[src/rtl/operand_fetch_stage_if.sv]
// Bundle between the operand fetch stage, its upstream issue logic and the
// downstream ALU array. Signal names follow the CPU datapath documentation.
//
// Handshake semantics: a transfer on either side happens on a rising edge
// where valid and ready are both high. Once out_valid is raised, A, B and the
// control bundle stay constant until the edge that consumes them; valid never
// drops without a transfer. in_ready depends only on out_valid and out_ready.
interface operand_fetch_stage_if #(
    parameter int DATA_W     = 16,
    parameter int REG_ADDR_W = 2
);
    // Upstream side
    logic                  in_valid;
    logic                  in_ready;
    logic [REG_ADDR_W-1:0] RS;
    logic [REG_ADDR_W-1:0] RT;
    logic [2:0]            Funct;
    logic                  ImmEn;
    logic [DATA_W-1:0]     Imm;

    // Write-back port (independent of the handshake)
    logic                  WE;
    logic [REG_ADDR_W-1:0] WA;
    logic [DATA_W-1:0]     WD;

    // Downstream side (towards the ALU array)
    logic                  out_valid;
    logic                  out_ready;
    logic [DATA_W-1:0]     A;
    logic [DATA_W-1:0]     B;
    logic                  BInvert;
    logic                  CIN;
    logic [2:0]            Operation;
    logic                  IllegalOp;

    // Environment view: drives instructions, write-back and downstream ready
    modport master (
        output in_valid, RS, RT, Funct, ImmEn, Imm,
        output WE, WA, WD,
        output out_ready,
        input  in_ready,
        input  out_valid, A, B, BInvert, CIN, Operation, IllegalOp
    );

    // Stage view
    modport slave (
        input  in_valid, RS, RT, Funct, ImmEn, Imm,
        input  WE, WA, WD,
        input  out_ready,
        output in_ready,
        output out_valid, A, B, BInvert, CIN, Operation, IllegalOp
    );
endinterface

[src/rtl/operand_fetch_stage.sv]
// Operand fetch stage: architectural register file (R0 reads as zero), two
// bypassed read ports, immediate selection, function-code decode into the
// ALU slice controls, and a single-entry registered output buffer.
//
// Handshake: accept = in_valid && in_ready, with in_ready = !out_valid ||
// out_ready. The buffer is refilled on the same edge it is drained, so a
// continuously ready consumer sees one instruction per cycle with no bubble.
// While the buffer is full and not consumed, every output is frozen; later
// write-backs reach the register file but never the held operands.
module operand_fetch_stage #(
    parameter int DATA_W     = 16,
    parameter int REG_ADDR_W = 2
) (
    input  logic                     i_clk,
    input  logic                     i_rst,
    operand_fetch_stage_if.slave     bus,
    output logic                     o_dbg_state
);

    localparam int NUM_REGS = 2 ** REG_ADDR_W;

    // Function codes
    localparam logic [2:0] FN_AND = 3'b000;
    localparam logic [2:0] FN_OR  = 3'b001;
    localparam logic [2:0] FN_XOR = 3'b010;
    localparam logic [2:0] FN_ADD = 3'b011;
    localparam logic [2:0] FN_SUB = 3'b100;
    localparam logic [2:0] FN_SLT = 3'b101;

    // ALU result mux selects
    localparam logic [2:0] OP_AND = 3'b000;
    localparam logic [2:0] OP_SLT = 3'b001;
    localparam logic [2:0] OP_OR  = 3'b010;
    localparam logic [2:0] OP_XOR = 3'b011;
    localparam logic [2:0] OP_SUM = 3'b100;

    // Output buffer occupancy
    typedef enum logic {
        ST_EMPTY = 1'b0,
        ST_FULL  = 1'b1
    } buf_state_t;

    buf_state_t r_state;
    buf_state_t w_state_next;

    logic [DATA_W-1:0] r_regs [NUM_REGS];

    logic [DATA_W-1:0] r_a;
    logic [DATA_W-1:0] r_b;
    logic              r_binvert;
    logic              r_cin;
    logic [2:0]        r_operation;
    logic              r_illegal;

    logic              w_out_valid;
    logic              w_in_ready;
    logic              w_accept;
    logic              w_wb_active;
    logic [DATA_W-1:0] w_rs_data;
    logic [DATA_W-1:0] w_rt_data;
    logic [DATA_W-1:0] w_b_src;
    logic              w_dec_binvert;
    logic              w_dec_cin;
    logic [2:0]        w_dec_operation;
    logic              w_dec_illegal;

    // Handshake terms; in_ready never looks at in_valid
    assign w_out_valid = (r_state == ST_FULL);
    assign w_in_ready  = !w_out_valid || bus.out_ready;
    assign w_accept    = bus.in_valid && w_in_ready;

    // A write to R0 is a no-op, so it must neither update nor bypass
    assign w_wb_active = bus.WE && (bus.WA != '0);

    // Register file write: runs every cycle, stalled or not
    always_ff @(posedge i_clk) begin
        if (i_rst) begin
            for (int i = 0; i < NUM_REGS; i++) begin
                r_regs[i] <= '0;
            end
        end else if (w_wb_active) begin
            r_regs[bus.WA] <= bus.WD;
        end
    end

    // Read port A with write-back bypass; R0 is never written so reads 0
    always_comb begin
        w_rs_data = r_regs[bus.RS];
        if (w_wb_active && (bus.WA == bus.RS)) begin
            w_rs_data = bus.WD;
        end
    end

    // Read port B with write-back bypass
    always_comb begin
        w_rt_data = r_regs[bus.RT];
        if (w_wb_active && (bus.WA == bus.RT)) begin
            w_rt_data = bus.WD;
        end
    end

    // B operand source: immediate overrides the register read
    assign w_b_src = bus.ImmEn ? bus.Imm : w_rt_data;

    // Decode function code into ALU slice controls; SUB and SLT both need
    // A + ~B + 1, SLT then selects the less-than output of the MSB slice
    always_comb begin
        w_dec_operation = OP_AND;
        w_dec_binvert   = 1'b0;
        w_dec_cin       = 1'b0;
        w_dec_illegal   = 1'b0;
        case (bus.Funct)
            FN_AND: w_dec_operation = OP_AND;
            FN_OR:  w_dec_operation = OP_OR;
            FN_XOR: w_dec_operation = OP_XOR;
            FN_ADD: w_dec_operation = OP_SUM;
            FN_SUB: begin
                w_dec_operation = OP_SUM;
                w_dec_binvert   = 1'b1;
                w_dec_cin       = 1'b1;
            end
            FN_SLT: begin
                w_dec_operation = OP_SLT;
                w_dec_binvert   = 1'b1;
                w_dec_cin       = 1'b1;
            end
            default: w_dec_illegal = 1'b1;
        endcase
    end

    // Buffer occupancy register
    always_ff @(posedge i_clk) begin
        if (i_rst) begin
            r_state <= ST_EMPTY;
        end else begin
            r_state <= w_state_next;
        end
    end

    // Next occupancy: accept fills (also when draining), drain alone empties
    always_comb begin
        w_state_next = r_state;
        if (w_accept) begin
            w_state_next = ST_FULL;
        end else if (w_out_valid && bus.out_ready) begin
            w_state_next = ST_EMPTY;
        end
    end

    // Output payload: loaded only on accept, otherwise held
    always_ff @(posedge i_clk) begin
        if (i_rst) begin
            r_a         <= '0;
            r_b         <= '0;
            r_binvert   <= 1'b0;
            r_cin       <= 1'b0;
            r_operation <= OP_AND;
            r_illegal   <= 1'b0;
        end else if (w_accept) begin
            r_a         <= w_rs_data;
            r_b         <= w_b_src;
            r_binvert   <= w_dec_binvert;
            r_cin       <= w_dec_cin;
            r_operation <= w_dec_operation;
            r_illegal   <= w_dec_illegal;
        end
    end

    assign bus.in_ready  = w_in_ready;
    assign bus.out_valid = w_out_valid;
    assign bus.A         = r_a;
    assign bus.B         = r_b;
    assign bus.BInvert   = r_binvert;
    assign bus.CIN       = r_cin;
    assign bus.Operation = r_operation;
    assign bus.IllegalOp = r_illegal;

    assign o_dbg_state   = r_state;

endmodule

[src/flat_wrapper.sv]
// flat-port wrapper written by rule: the top's interface ports become plain ports
module operand_fetch_stage_flat 
#(
    parameter int DATA_W     = 16,
    parameter int REG_ADDR_W = 2
)
  (i_clk, i_rst, o_dbg_state, bus_in_valid, bus_RS, bus_RT, bus_Funct, bus_ImmEn, bus_Imm, bus_WE, bus_WA, bus_WD, bus_out_ready, bus_in_ready, bus_out_valid, bus_A, bus_B, bus_BInvert, bus_CIN, bus_Operation, bus_IllegalOp);
  operand_fetch_stage_if #(.DATA_W(DATA_W), .REG_ADDR_W(REG_ADDR_W)) bus_i ();
  input  logic i_clk;
  input  logic i_rst;
  output logic o_dbg_state;
  input wire logic [$bits(bus_i.in_valid)-1:0] bus_in_valid;
  input wire logic [$bits(bus_i.RS)-1:0] bus_RS;
  input wire logic [$bits(bus_i.RT)-1:0] bus_RT;
  input wire logic [$bits(bus_i.Funct)-1:0] bus_Funct;
  input wire logic [$bits(bus_i.ImmEn)-1:0] bus_ImmEn;
  input wire logic [$bits(bus_i.Imm)-1:0] bus_Imm;
  input wire logic [$bits(bus_i.WE)-1:0] bus_WE;
  input wire logic [$bits(bus_i.WA)-1:0] bus_WA;
  input wire logic [$bits(bus_i.WD)-1:0] bus_WD;
  input wire logic [$bits(bus_i.out_ready)-1:0] bus_out_ready;
  output wire logic [$bits(bus_i.in_ready)-1:0] bus_in_ready;
  output wire logic [$bits(bus_i.out_valid)-1:0] bus_out_valid;
  output wire logic [$bits(bus_i.A)-1:0] bus_A;
  output wire logic [$bits(bus_i.B)-1:0] bus_B;
  output wire logic [$bits(bus_i.BInvert)-1:0] bus_BInvert;
  output wire logic [$bits(bus_i.CIN)-1:0] bus_CIN;
  output wire logic [$bits(bus_i.Operation)-1:0] bus_Operation;
  output wire logic [$bits(bus_i.IllegalOp)-1:0] bus_IllegalOp;
  assign bus_i.in_valid = bus_in_valid;
  assign bus_i.RS = bus_RS;
  assign bus_i.RT = bus_RT;
  assign bus_i.Funct = bus_Funct;
  assign bus_i.ImmEn = bus_ImmEn;
  assign bus_i.Imm = bus_Imm;
  assign bus_i.WE = bus_WE;
  assign bus_i.WA = bus_WA;
  assign bus_i.WD = bus_WD;
  assign bus_i.out_ready = bus_out_ready;
  assign bus_in_ready = bus_i.in_ready;
  assign bus_out_valid = bus_i.out_valid;
  assign bus_A = bus_i.A;
  assign bus_B = bus_i.B;
  assign bus_BInvert = bus_i.BInvert;
  assign bus_CIN = bus_i.CIN;
  assign bus_Operation = bus_i.Operation;
  assign bus_IllegalOp = bus_i.IllegalOp;
  operand_fetch_stage #(.DATA_W(DATA_W), .REG_ADDR_W(REG_ADDR_W)) u_core (.i_clk(i_clk), .i_rst(i_rst), .bus(bus_i), .o_dbg_state(o_dbg_state));
endmodule
[config.mk]
export PLATFORM = ihp-sg13g2
export DESIGN_NAME = operand_fetch_stage_flat
export DESIGN_NICKNAME = d
export VERILOG_FILES = /design/src/rtl/operand_fetch_stage_if.sv /design/src/rtl/operand_fetch_stage.sv /design/src/flat_wrapper.sv
export SDC_FILE = /design/constraint.sdc
export NUM_CORES = 1
export LEC_CHECK = 0
export BUFFER_PORTS_ARGS = -buffer_cell sg13g2_buf_2
export CAP_MARGIN = 30
export CORE_MARGIN = 20
export CORE_UTILIZATION = 51
export CTS_CLUSTER_SIZE = 7
export DETAILED_ROUTE_END_ITERATION = 8
export PLACE_DENSITY = 0.81
export REMOVE_ABC_BUFFERS = 1
export SLEW_MARGIN = 20
export SYNTH_ARGS = -nofsm -noshare
export SYNTH_HDL_FRONTEND = slang
export SYNTH_SLANG_ARGS = --single-unit
[constraint.sdc]
create_clock -name i_clk -period 1.1 [get_ports i_clk]
set_clock_uncertainty 0.05 [all_clocks]
set_input_delay 0.22 -clock i_clk [delete_from_list [all_inputs] [get_ports i_clk]]
set_output_delay 0.22 -clock i_clk [all_outputs]
set_load 0.005 [all_outputs]
Yosys cells after proc, flatten, opt, wreduce, memory -nomap -nowiden
Memory sizes are Yosys's and may differ from the RTL's. A register that Yosys moved wholly into a read port is not among the register bits.
Cells that the tools add are included.

storage, ports and cells
  bits in read-only memories = 0
  bits in latches = 0
  logic and storage cells = 40
  bits in writable memories = 64
  memories = 1
  register bits = 22

operators by class
  bitwise gates (word level) = 0
  div/mod/pow operators = 0
  magnitude comparators = 0
  reductions and logical operators = 13
  multipliers = 0
  mux-type cells = 15
  shift operators = 0
  add/sub/neg operators = 0
  equal/unequal tests = 6

memory list
  memory         words  width  rd ports  clocked after Yosys merged registers in  wr ports  line                       text
  u_core.r_regs  4      16     2         1                                        4         operand_fetch_stage.sv:46  logic [DATA_W-1:0] r_regs [NUM_REGS];

operators by type and width
  cell                number
  $mux 16             3
  $reduce_or 16->1    1
  $pmux 3 s4          1
  $mux 1              10
  $eq 3x2->1 const B  2
  $eq 3x3->1 const B  2
  $reduce_or 6->1     1
  $logic_and 1x1->1   4
  $reduce_bool 2->1   2
  $reduce_or 2->1     2
  $eq 3x1->1 const B  1
  $logic_not 3->1     1
  $eq 2x2->1          1
  $mux 2              1
  $logic_not 1->1     1
  $logic_or 1x1->1    1

Logic depth before layout (Yosys ltp)
Gate-level depths: netlist (run 1).

  depth after elaboration = 7
  depth in mapped cells = 9
  depth with buffers taken out = 5

Worst setup path before layout (run 1)
OpenSTA, ideal clock, no wires.

  kind = input to register
  start point = input bus_RS[1]
  end point = register u_core.r_a[7], in the netlist u_core.bus.A[7] (read register of u_core.r_regs)
  arrival = 988 ps
  stages = 8
  library setup time = 128 ps
  path slack = -66 ps
  cells stage by stage = nor2b_2 > buf_8 > a22oi_1 > o21ai_1 > buf_8 > buf_16 > mux2_1 > o21ai_1

RTL lines
  element      line                       text
  from (decl)  flat_wrapper.sv:13         input wire logic [$bits(bus_i.RS)-1:0] bus_RS;
  to (decl)    operand_fetch_stage.sv:48  logic [DATA_W-1:0] r_a;

==> results of run 1 <==
## state kept, by name (all words and copies together), names as in the netlist
signal and flops:
u_core.bus.out_valid 1, u_core.r_regs 48, u_core.bus.A 16, u_core.bus.IllegalOp 1
u_core.bus.Operation 3, u_core.bus.BInvert 1, u_core.bus.B 16
## area by class of cell
type | instances | area [um^2]
multi-input cells | 356 | 4218
tie cells | 86 | 624.2
clock inverters | 10 | 54.43
inverters | 2 | 12.70
flip-flops and latches | 86 | 4215
repair buffers | 194 | 1901
clock buffers | 17 | 391.9
fillers | 876 | 5732
## worst reg2reg max path, stage delays in order (launching register included)
cell	delay [ps]
dfrbpq_2	190
nand2b_2	30
and2_2	140
buf_8	100
buf_2	110
buf_1	110
o21ai_1	90
a21oi_2	80
## cells in the mapped netlist, drive strengths merged
cell	n	share of area (%)
o21ai	50	5.0
nor3	19	1.9
a21oi	13	1.3
and4	1	0.16
dfrbpq	86	46
nand3b	2	0.28
nand2b	5	0.68
nor2	25	2.1
buf	47	7.3
nor4	16	3.6
and3	16	2.2
nor2b	39	4.0
a22oi	35	4.2
inv	2	0.14
tiehi	1	0.080
nand2	46	3.8
nand3	2	0.20
a221oi	1	0.16
mux2	80	16
xnor2	2	0.32
and2	4	0.40
## worst max path at each step
stage | from | end | slack, ps | cells after the start
2_1_floorplan | bus_RS[1] | u_core.bus.A[10]$_SDFFE_PP0P_ | -630 | 5
3_3_place_gp | bus_RS[0] | u_core.bus.A[9]$_SDFFE_PP0P_ | -180 | 7
3_5_place_dp | bus_RS[1] | u_core.bus.A[7]$_SDFFE_PP0P_ | -440 | 8
4_1_cts | u_core.bus.out_valid$_SDFFE_PP0P_ | u_core.bus.A[8]$_SDFFE_PP0P_ | 20 | 7
5_1_grt | u_core.bus.out_valid$_SDFFE_PP0P_ | u_core.bus.A[8]$_SDFFE_PP0P_ | 8 | 7
6_report | bus_WA[0] | u_core.bus.A[7]$_SDFFE_PP0P_ | 30 | 7
## metrics by stage
step                area (um^2)  setup slack [ps]  instances  TNS, ps
global route              11420             7.694        751        0
finish                    11420             28.21        751        0
detailed placement        10940            -444.3        724    -7327
floorplan                  9061            -631.3        530   -20210
CTS                       11400             16.55        751        0
global placement          10930            -181.6        723    -5044
## layer usage
metal | vias up | track usage [%]
Metal1 | 2248 | -
Metal2 | 2103 | 24.95
Metal3 | 157 | 14.44
Metal4 | 0 | 0.1642
Metal5 | - | 0
## layout by cell type, fill, tap and decap left out
master,count
o21ai_1,50
nand2_2,4
nand2_1,42
and2_1,3
buf_4,15
nand2b_2,3
and2_2,1
mux2_1,80
nor2b_1,36
nor2b_2,3
xnor2_1,2
and4_1,1
a221oi_1,1
nand3_1,2
dfrbpq_1,85
nor2_1,22
nand2b_1,2
a21oi_1,12
inv_1,11
buf_8,28
nor2_2,3
and3_1,16
nor4_2,14
nand3b_1,2
tiehi,86
nor3_1,19
dfrbpq_2,1
buf_1,60
buf_2,108
nor4_1,2
inv_2,1
a22oi_1,35
a21oi_2,1
## power groups by stage
stage | clock network (mW) | logic (mW) | registers [mW]
2_1_floorplan | 0 | 0.382 | 4.51
3_3_place_gp | 0 | 0.792 | 4.52
3_5_place_dp | 0 | 0.813 | 4.53
4_1_cts | 2.01 | 0.824 | 4.48
5_1_grt | 2.14 | 0.902 | 4.49
6_report | 1.98 | 0.834 | 4.48
## kinds of logic after synthesis
kind of cell,count (synthesis),synth area share [%]
AOI/OAI and AO/OA,99,10.60
other,1,0.07966
xor gates and xnor gates,2,0.3186
buffers and inverters,49,7.468
muxes,80,15.93
and+or+nand+nor,175,19.36
DFF,86,46.24
==> out/results.txt, run 1 <==
Status = finished with violations
Failing checks = max-fanout violations
Lkg Pwr = 423.1 nW
Final Cycle Share = 97.44%
Layout Utilization = 66.58%
I/O Pins = 88
Cell depth of the worst min-delay path = 2
Proportion of layout cells with a drive suffix above 1 = 24.23%
Metal3 routed WL = 9003 um
Num rows = 34
Worst path arrival time = 1220 ps
Worst-Skew Late Latency = 340 ps
CTS buffer count = 17
Req. time, crit path = 1240 ps
F_max = 933.0 MHz
CTS Hold Bufs = 0
Core Region = 0.01715 mm^2
Post-route ant nets = 0
Vias in the first global route = 4526
Slowest CP cell = mux2_1
Final hold viol count = 0
Cell-internal power = 5.956 mW
Peak per-stage delay on the critical path = 210 ps
Hold Path Sink = u_core.r_regs[2][3]$_SDFFCE_PN0P_
Syn Std Cell Area = 0.009112 mm^2
WL Metal4 = 1074 um
Clk root buf = buf_4
Post-DP HPWL = 16710 um
Metal2 WL = 11200 um
HP Start = bus_WD[3]
Part of the Yosys area used for sequential elements = 46.24%
Routed vias/inst = 6.003
WS Path Type = in -> reg
Final wirelength = 21280 um
Unrepaired setup endpoints after global routing = false
Sink Count = 86
Max-slew headroom = 90.36%
Die X = 173.7 um
Initial Util = 53.13%
VDD IR max = 16.61 mV
CP Buf/Inv Count = 2
Gpl congestion = 0.5512
Gr usage total = 9.576%
Worst r2r dst = u_core.bus.A[8]$_SDFFE_PP0P_
Max Used Layer = Metal4
Worst-path fanout max = 7
Top delay family on crit path = compound AO/OA/AOI/OAI gates
Drt first pass iters = 5
DRT iter0 DRCs = 261
Worst Setup Start Kind = primary input
Reg2reg path depth = 7
CP Capture Type = register
Area Growth Syn to Fin = 25.31%
Initial antenna violation count = 0
HP Class = in -> reg
CTS tree = done
Die Area = 0.03016 mm^2
R2R Path Start = u_core.bus.out_valid$_SDFFE_PP0P_
Syn Area/Cell = 18.52 um^2
Max-fanout violation count = 1
Pin count of the biggest net entering global routing = 17
Flop2flop setup slack = 60 ps
Clock transition at path regs = 40 ps
Total power = 7.296 mW
Yosys cell types = 31
Clock tree buffer depth = 2
Grt total ovfl = 0
Final setup fails = 0
Final nets = 790
WL/cell = 28.34 um
Tmin final = 1072 ps
Sequential share of power = 61.5%
Pwr/cell area = 639.0 mW/mm^2
Routed via count = 4508
Slew Viols, Final = 0
Drt drc = 0
Max-Cap Viols = 0
Sw frac = 18.35%
Yosys reg bits = 86
Clock power share = 27.1%
Least-Margin Pin Slew = 241.7 ps
Postcts setup bufs = 0
IO Port Bufs = 87
Logic gate share of total power = 11.4%
Synthesis Warnings = 1
H-Tree Depth = 4
Number of gates resized after CTS = 3
First-pass GRT wire length = 32740 um
Hold WS = 41.26 ps
Die Y = 173.7 um
Tapcells = 0
CP Cell Sequence = buf_2 -> nor2b_1 -> a22oi_1 -> o21ai_1 -> buf_2 -> mux2_1 -> o21ai_1
Syn Inst Count = 492
P_sw = 1.339 mW
Ant diodes = 0
Power figures use the tool's default switching activity.
==> run 2, diff against run 1 <==
--- a/config.mk
+++ b/config.mk
@@ -5,12 +5,12 @@
 export SDC_FILE = /design/constraint.sdc
 export NUM_CORES = 1
 export LEC_CHECK = 0
-export BUFFER_PORTS_ARGS = -buffer_cell sg13g2_buf_2
 export CAP_MARGIN = 30
 export CORE_MARGIN = 20
-export CORE_UTILIZATION = 51
+export CORE_UTILIZATION = 56
 export CTS_CLUSTER_SIZE = 7
 export DETAILED_ROUTE_END_ITERATION = 8
+export DONT_BUFFER_PORTS = 1
 export PLACE_DENSITY = 0.81
 export REMOVE_ABC_BUFFERS = 1
 export SLEW_MARGIN = 20
==> out/results.txt, run 2 (synthesized netlist as in run 1, its figures left out) <==
Post-route ant nets = 0 (unchanged)
Routed vias/inst = 6.286 (+4.7%)
Metal3 routed WL = 8278 um (-8.1%)
Die Y = 167.6 um (-3.5%)
Unrepaired setup endpoints after global routing = false
Largest register FFs = 48 (unchanged)
Gpl congestion = 0.5026 (-8.8%)
Vias in the first global route = 4149 (-8.3%)
Pin count of the biggest net entering global routing = 39 (+22)
Max-fanout violation count = 1 (unchanged)
Inst Count DP = 590 (-19%)
Lkg Pwr = 385.5 nW (-8.9%)
Max-Cap Viols = 0 (unchanged)
Register area = 0.004213 mm^2 (about the same)
CP Launch Point = u_core.bus.out_valid$_SDFFE_PP0P_
CTS tree = done
Reg2reg path depth = 6 (-1)
Tapcells = 0 (unchanged)
Routed via count = 4155 (-7.8%)
Metal2 WL = 10790 um (-3.7%)
P_sw = 1.234 mW (-7.9%)
Logic gate share of total power = 9.7% (-1.7 points)
Final hold viol count = 1 (+1)
Cell-internal power = 5.923 mW (-0.56%)
Grt total ovfl = 0 (unchanged)
Status = finished with violations
Initial Util = 57.43% (+4.3 points)
IO Port Bufs = 0 (-100%)
Worst setup margin = 88.85 ps (+60.65 ps)
Area Growth Syn to Fin = 20.03%
Num rows = 33 (-2.9%)
Core Region = 0.01587 mm^2 (-7.5%)
Final setup fails = 0 (unchanged)
CP Capture Type = register
Pre-CTS setup slack = -137.3 ps (+306.9 ps)
Post-DP HPWL = 14640 um (-12%)
Worst path arrival time = 1150 ps (-70 ps)
Drt first pass iters = 4 (-1)
Final TNS setup = 0 ps (unchanged)
Worst Setup Start Kind = register
CTS buffer count = 17 (unchanged)
Slew Viols, Final = 0 (unchanged)
H-Tree Depth = 4 (unchanged)
Final std cells w/o fill = 661 (-12%)
Ant diodes = 0 (unchanged)
Initial antenna violation count = 0 (unchanged)
WL/cell = 30.38 um (+7.2%)
Setup crit end = u_core.bus.B[5]$_SDFFE_PP0P_
Placed inst area = 0.009749 mm^2 (-11%)
Post-layout instance area = 0.01094 mm^2 (-4.2%)
Worst-Skew Late Latency = 340 ps (about the same)
Max-slew headroom = 90.71% (+0.35 points)
Failing checks = negative hold slack, max-fanout violations
WL Metal4 = 1008 um (-6.1%)
Req. time, crit path = 1240 ps (about the same)
DRT iter0 DRCs = 318 (+22%)
Die X = 167.6 um (-3.5%)
Clock tree buffer depth = 2 (unchanged)
Worst-path fanout max = 8 (+1)
Multi-input gate area = 0.004218 mm^2 (unchanged)
Tmin final = 1011 ps (-60.65 ps)
Postcts setup bufs = 0 (unchanged)
Fill count = 723 (-17%)
Clock transition at path regs = 40 ps (about the same)
F_max = 989.0 MHz (+6.0%)
Flop2flop setup slack = 90 ps (+30 ps)
Gr usage total = 9.703% (+0.13 points)
Least-Margin Pin Slew = 232.9 ps (-8.801 ps)
WS Path Type = reg -> reg
I/O Pins = 88 (unchanged)
Final nets = 700 (-11%)
Drt drc = 0 (unchanged)
VDD IR max = 10.88 mV (-35%)
Sink Count = 86 (unchanged)
Die Area = 0.02808 mm^2 (-6.9%)
Sequential share of power = 62.9% (+1.4 points)
Most frequent cells in the layout = 86 x dfrbpq_1, 86 x tiehi, 80 x mux2_1
Sw frac = 17.24% (-1.1 points)
Biggest register = u_core.r_regs
Final wirelength = 20080 um (-5.6%)
Pwr/cell area = 654.4 mW/mm^2 (+2.4%)
Clock power share = 27.4% (+0.3 points)
R2R Path Start = u_core.bus.out_valid$_SDFFE_PP0P_
First-pass GRT wire length = 30560 um (-6.7%)
Clk root buf = buf_4
Final Cycle Share = 91.92% (-5.5 points)
HP Class = in -> reg
Proportion of layout cells with a drive suffix above 1 = 11.65% (-13 points)
Hold WS = -2.982 ps (-44.24 ps)
Worst r2r dst = u_core.bus.B[5]$_SDFFE_PP0P_
## run 2: worst min-delay path by stage
stage / end / start / cells after the start / slack [ps]
4_1_cts: u_core.bus.Operation[0]$_SDFFE_PP0P_ / bus_Funct[2] / 3 / 1
3_3_place_gp: u_core.r_regs[3][15]$_DFFE_PP_ / u_core.r_regs[3][15]$_DFFE_PP_ / 2 / 240
6_report: u_core.r_regs[2][13]$_SDFFCE_PN0P_ / i_rst / 2 / -3
2_1_floorplan: u_core.bus.A[10]$_SDFFE_PP0P_ / u_core.bus.A[10]$_SDFFE_PP0P_ / 2 / 220
3_5_place_dp: u_core.bus.BInvert$_SDFFE_PP0P_ / i_rst / 1 / 240
5_1_grt: u_core.bus.B[1]$_SDFFE_PP0P_ / bus_WD[1] / 2 / 0.9
## run 2: worst max-delay path: stages, from the launching register on
cell and delay [ps]:
dfrbpq_1 180, nand2b_2 40, and2_2 150, buf_8 110, buf_8 80, o21ai_1 80, nor4_2 180
## run 2: layer usage
metal	GRT usage (%)	up-vias	share of wire [%]
Metal5	0	-	0
Metal4	0.2596	0	5.0
Metal3	14.05	165	41
Metal2	26.01	1925	54
Metal1	-	2065	-
## run 2: power by group through the flow
stage	sequential [mW]	combinational (mW)	clock, mW
global placement	4.54	0.544	0
global route	4.51	0.750	2.10
finish	4.50	0.695	1.96
floorplan	4.51	0.382	0
detailed placement	4.55	0.561	0
CTS	4.50	0.654	1.98
## run 2: timing repair
action                                 4_1_cts  5_1_grt
endpoints found under the hold margin       64        8
hold buffers                                34       10
setup endpoints to repair                    0       13
resized for setup                            0        5
## run 2: layout make-up
type,instances,share of cell area [%]
clock buffer,17,3.583
clock inverter,10,0.4977
inverter,2,0.1161
multi-input combinational,356,38.57
sequential,86,38.52
tie,86,5.707
timing repair buffer,104,13.01
## run 2: stage by stage
stage | util (%) | power, mW | hold WS, ps
2_1_floorplan | - | 4.890 | 219.9
3_3_place_gp | 61.44 | 5.085 | 235.5
3_5_place_dp | 61.44 | 5.108 | 243.4
4_1_cts | 67.75 | 7.139 | 1.222
5_1_grt | 68.93 | 7.362 | 0.8620
6_report | 68.93 | 7.157 | -2.982
==> run 3, diff against run 2 <==
--- a/config.mk
+++ b/config.mk
@@ -12,7 +12,6 @@
 export DETAILED_ROUTE_END_ITERATION = 8
 export DONT_BUFFER_PORTS = 1
 export PLACE_DENSITY = 0.81
-export REMOVE_ABC_BUFFERS = 1
 export SLEW_MARGIN = 20
 export SYNTH_ARGS = -nofsm -noshare
 export SYNTH_HDL_FRONTEND = slang
==> out/results.txt, run 3 (synthesized netlist as in run 1, its figures left out) <==
Status = finished with violations
Clock transition at path regs = 40 ps (about the same)
CP Cell Sequence = dlygate4sd3_1 -> nor2_2 -> nand2_1 -> o21ai_1
Die X = 167.6 um (unchanged)
VDD IR max = 9.657 mV (-11%)
Final nets = 713 (+1.9%)
Worst Setup Start Kind = primary input
Most frequent cells in the layout = 86 x dfrbpq_1, 86 x tiehi, 80 x mux2_1
Initial Util = 57.43% (unchanged)
Worst-Skew Late Latency = 340 ps (about the same)
Req. time, crit path = 1260 ps (+20 ps)
Die Y = 167.6 um (unchanged)
Post-DP HPWL = 14500 um (-0.91%)
Worst-path fanout max = 16 (+8)
First-pass GRT wire length = 31200 um (+2.1%)
I/O Pins = 88 (unchanged)
Least-Margin Pin Slew = 433.8 ps (+200.8 ps)
Tapcells = 0 (unchanged)
Num rows = 33 (unchanged)
CP Capture Type = register
Clk root buf = buf_4
Gpl congestion = 0.5063 (+0.74%)
Worst path arrival time = 1230 ps (+80 ps)
DRT iter0 DRCs = 283 (-11%)
Initial antenna violation count = 0 (unchanged)
Clock tree buffer depth = 2 (unchanged)
Post-layout instance area = 0.01118 mm^2 (+2.2%)
Hold WS = 14.48 ps (+17.46 ps)
Routed vias/inst = 6.412 (+2.0%)
WS Path Type = in -> reg
Pwr/cell area = 643.8 mW/mm^2 (-1.6%)
Sink Count = 86 (unchanged)
CTS tree = done
Largest register FFs = 48 (unchanged)
Vias in the first global route = 4236 (+2.1%)
F_max = 935.8 MHz (-5.4%)
Core Region = 0.01587 mm^2 (unchanged)
Post-route ant nets = 0 (unchanged)
H-Tree Depth = 4 (unchanged)
CTS buffer count = 17 (unchanged)
Peak per-stage delay on the critical path = 610 ps (+430 ps)
Tmin final = 1069 ps (+57.51 ps)
Proportion of layout cells with a drive suffix above 1 = 12.91% (+1.3 points)
WL/cell = 31.74 um (+4.5%)
Biggest register = u_core.r_regs
HP Class = in -> reg
Grt total ovfl = 0 (unchanged)
Die Area = 0.02808 mm^2 (unchanged)
Failing checks = max-fanout violations
Max-slew headroom = 82.70% (-8.0 points)
Ant diodes = 0 (unchanged)
Final wirelength = 21390 um (+6.5%)
Max-Cap Viols = 0 (unchanged)
Final Cycle Share = 97.15% (+5.2 points)
Final hold viol count = 0 (-1)
Routed via count = 4322 (+4.0%)
Slew Viols, Final = 0 (unchanged)
Pin count of the biggest net entering global routing = 30 (-23%)
Layout Utilization = 70.47% (+1.5 points)
Final TNS setup = 0 ps (unchanged)
Drt first pass iters = 4 (unchanged)
Max-fanout violation count = 2 (+1)
Final setup fails = 0 (unchanged)
Lkg Pwr = 375.4 nW (-2.6%)
Slowest CP cell = dlygate4sd3_1
Gr usage total = 9.977% (+0.27 points)
Drt drc = 0 (unchanged)
Postcts setup bufs = 0 (unchanged)
IO Port Bufs = 0 (unchanged)
Placed inst area = 0.009849 mm^2 (+1.0%)
Total power = 7.199 mW (+0.59%)
Area Growth Syn to Fin = 22.72%
[run 3: routing by layer]
layer,share of wire [%],global-route usage [%],vias up,routed length [um]
Metal1,-,-,2095,-
Metal2,53,25.57,2050,11290
Metal3,43,15.30,177,9147
Metal4,4.5,0.3082,0,953
Metal5,0,0,-,0
[run 3: path summary, 6_finish.rpt]
kind | startpoint | end | slack (ps) | cells past startpoint
setup reg to reg | u_core.bus.out_valid$_SDFFE_PP0P_ | u_core.bus.B[3]$_SDFFE_PP0P_ | 60 | 6
setup / recovery | i_rst | u_core.bus.A[9]$_SDFFE_PP0P_ | 30 | 4
hold / removal | bus_Funct[0] | u_core.bus.Operation[2]$_SDFFE_PP0P_ | 10 | 2
hold reg to reg | u_core.r_regs[3][2]$_DFFE_PP_ | u_core.r_regs[3][2]$_DFFE_PP_ | 260 | 2
[run 3: worst max-delay path, delay by kind of cell]
family,cells,cell delay [ps]
AND/OR/NAND/NOR,2,330
buffers and inverters,1,610
AO/OA/AOI/OAI,1,50
[run 3: metrics by stage]
stage          cells  setup slack (ps)
3_3_place_gp     593            -29.91
5_1_grt          674            -14.77
2_1_floorplan    577            -65.71
3_5_place_dp     593            -75.94
6_report         674             31.34
4_1_cts          657             52.12
[run 3: cell type report]
cell class	count	area (um^2)
tie cells	86	624.2
fillers	699	4685
inverters	2	12.70
repair buffers	117	1555
clock buffers	17	391.9
flip-flops and latches	86	4213
multi-input cells	356	4331
clock inverters	10	54.43
[run 3: repair_timing]
item | 4_1_cts | 5_1_grt
setup endpoints to repair | 0 | 1
gates resized for setup | 0 | 3
endpoints found under the hold margin | 56 | 29
hold buffers | 37 | 15
[run 3: power breakdown]
part	switching (mW)	internal (mW)
combinational	0.343	0.386
sequential	0.0822	4.42
clock	0.846	1.13
total	1.27	5.93
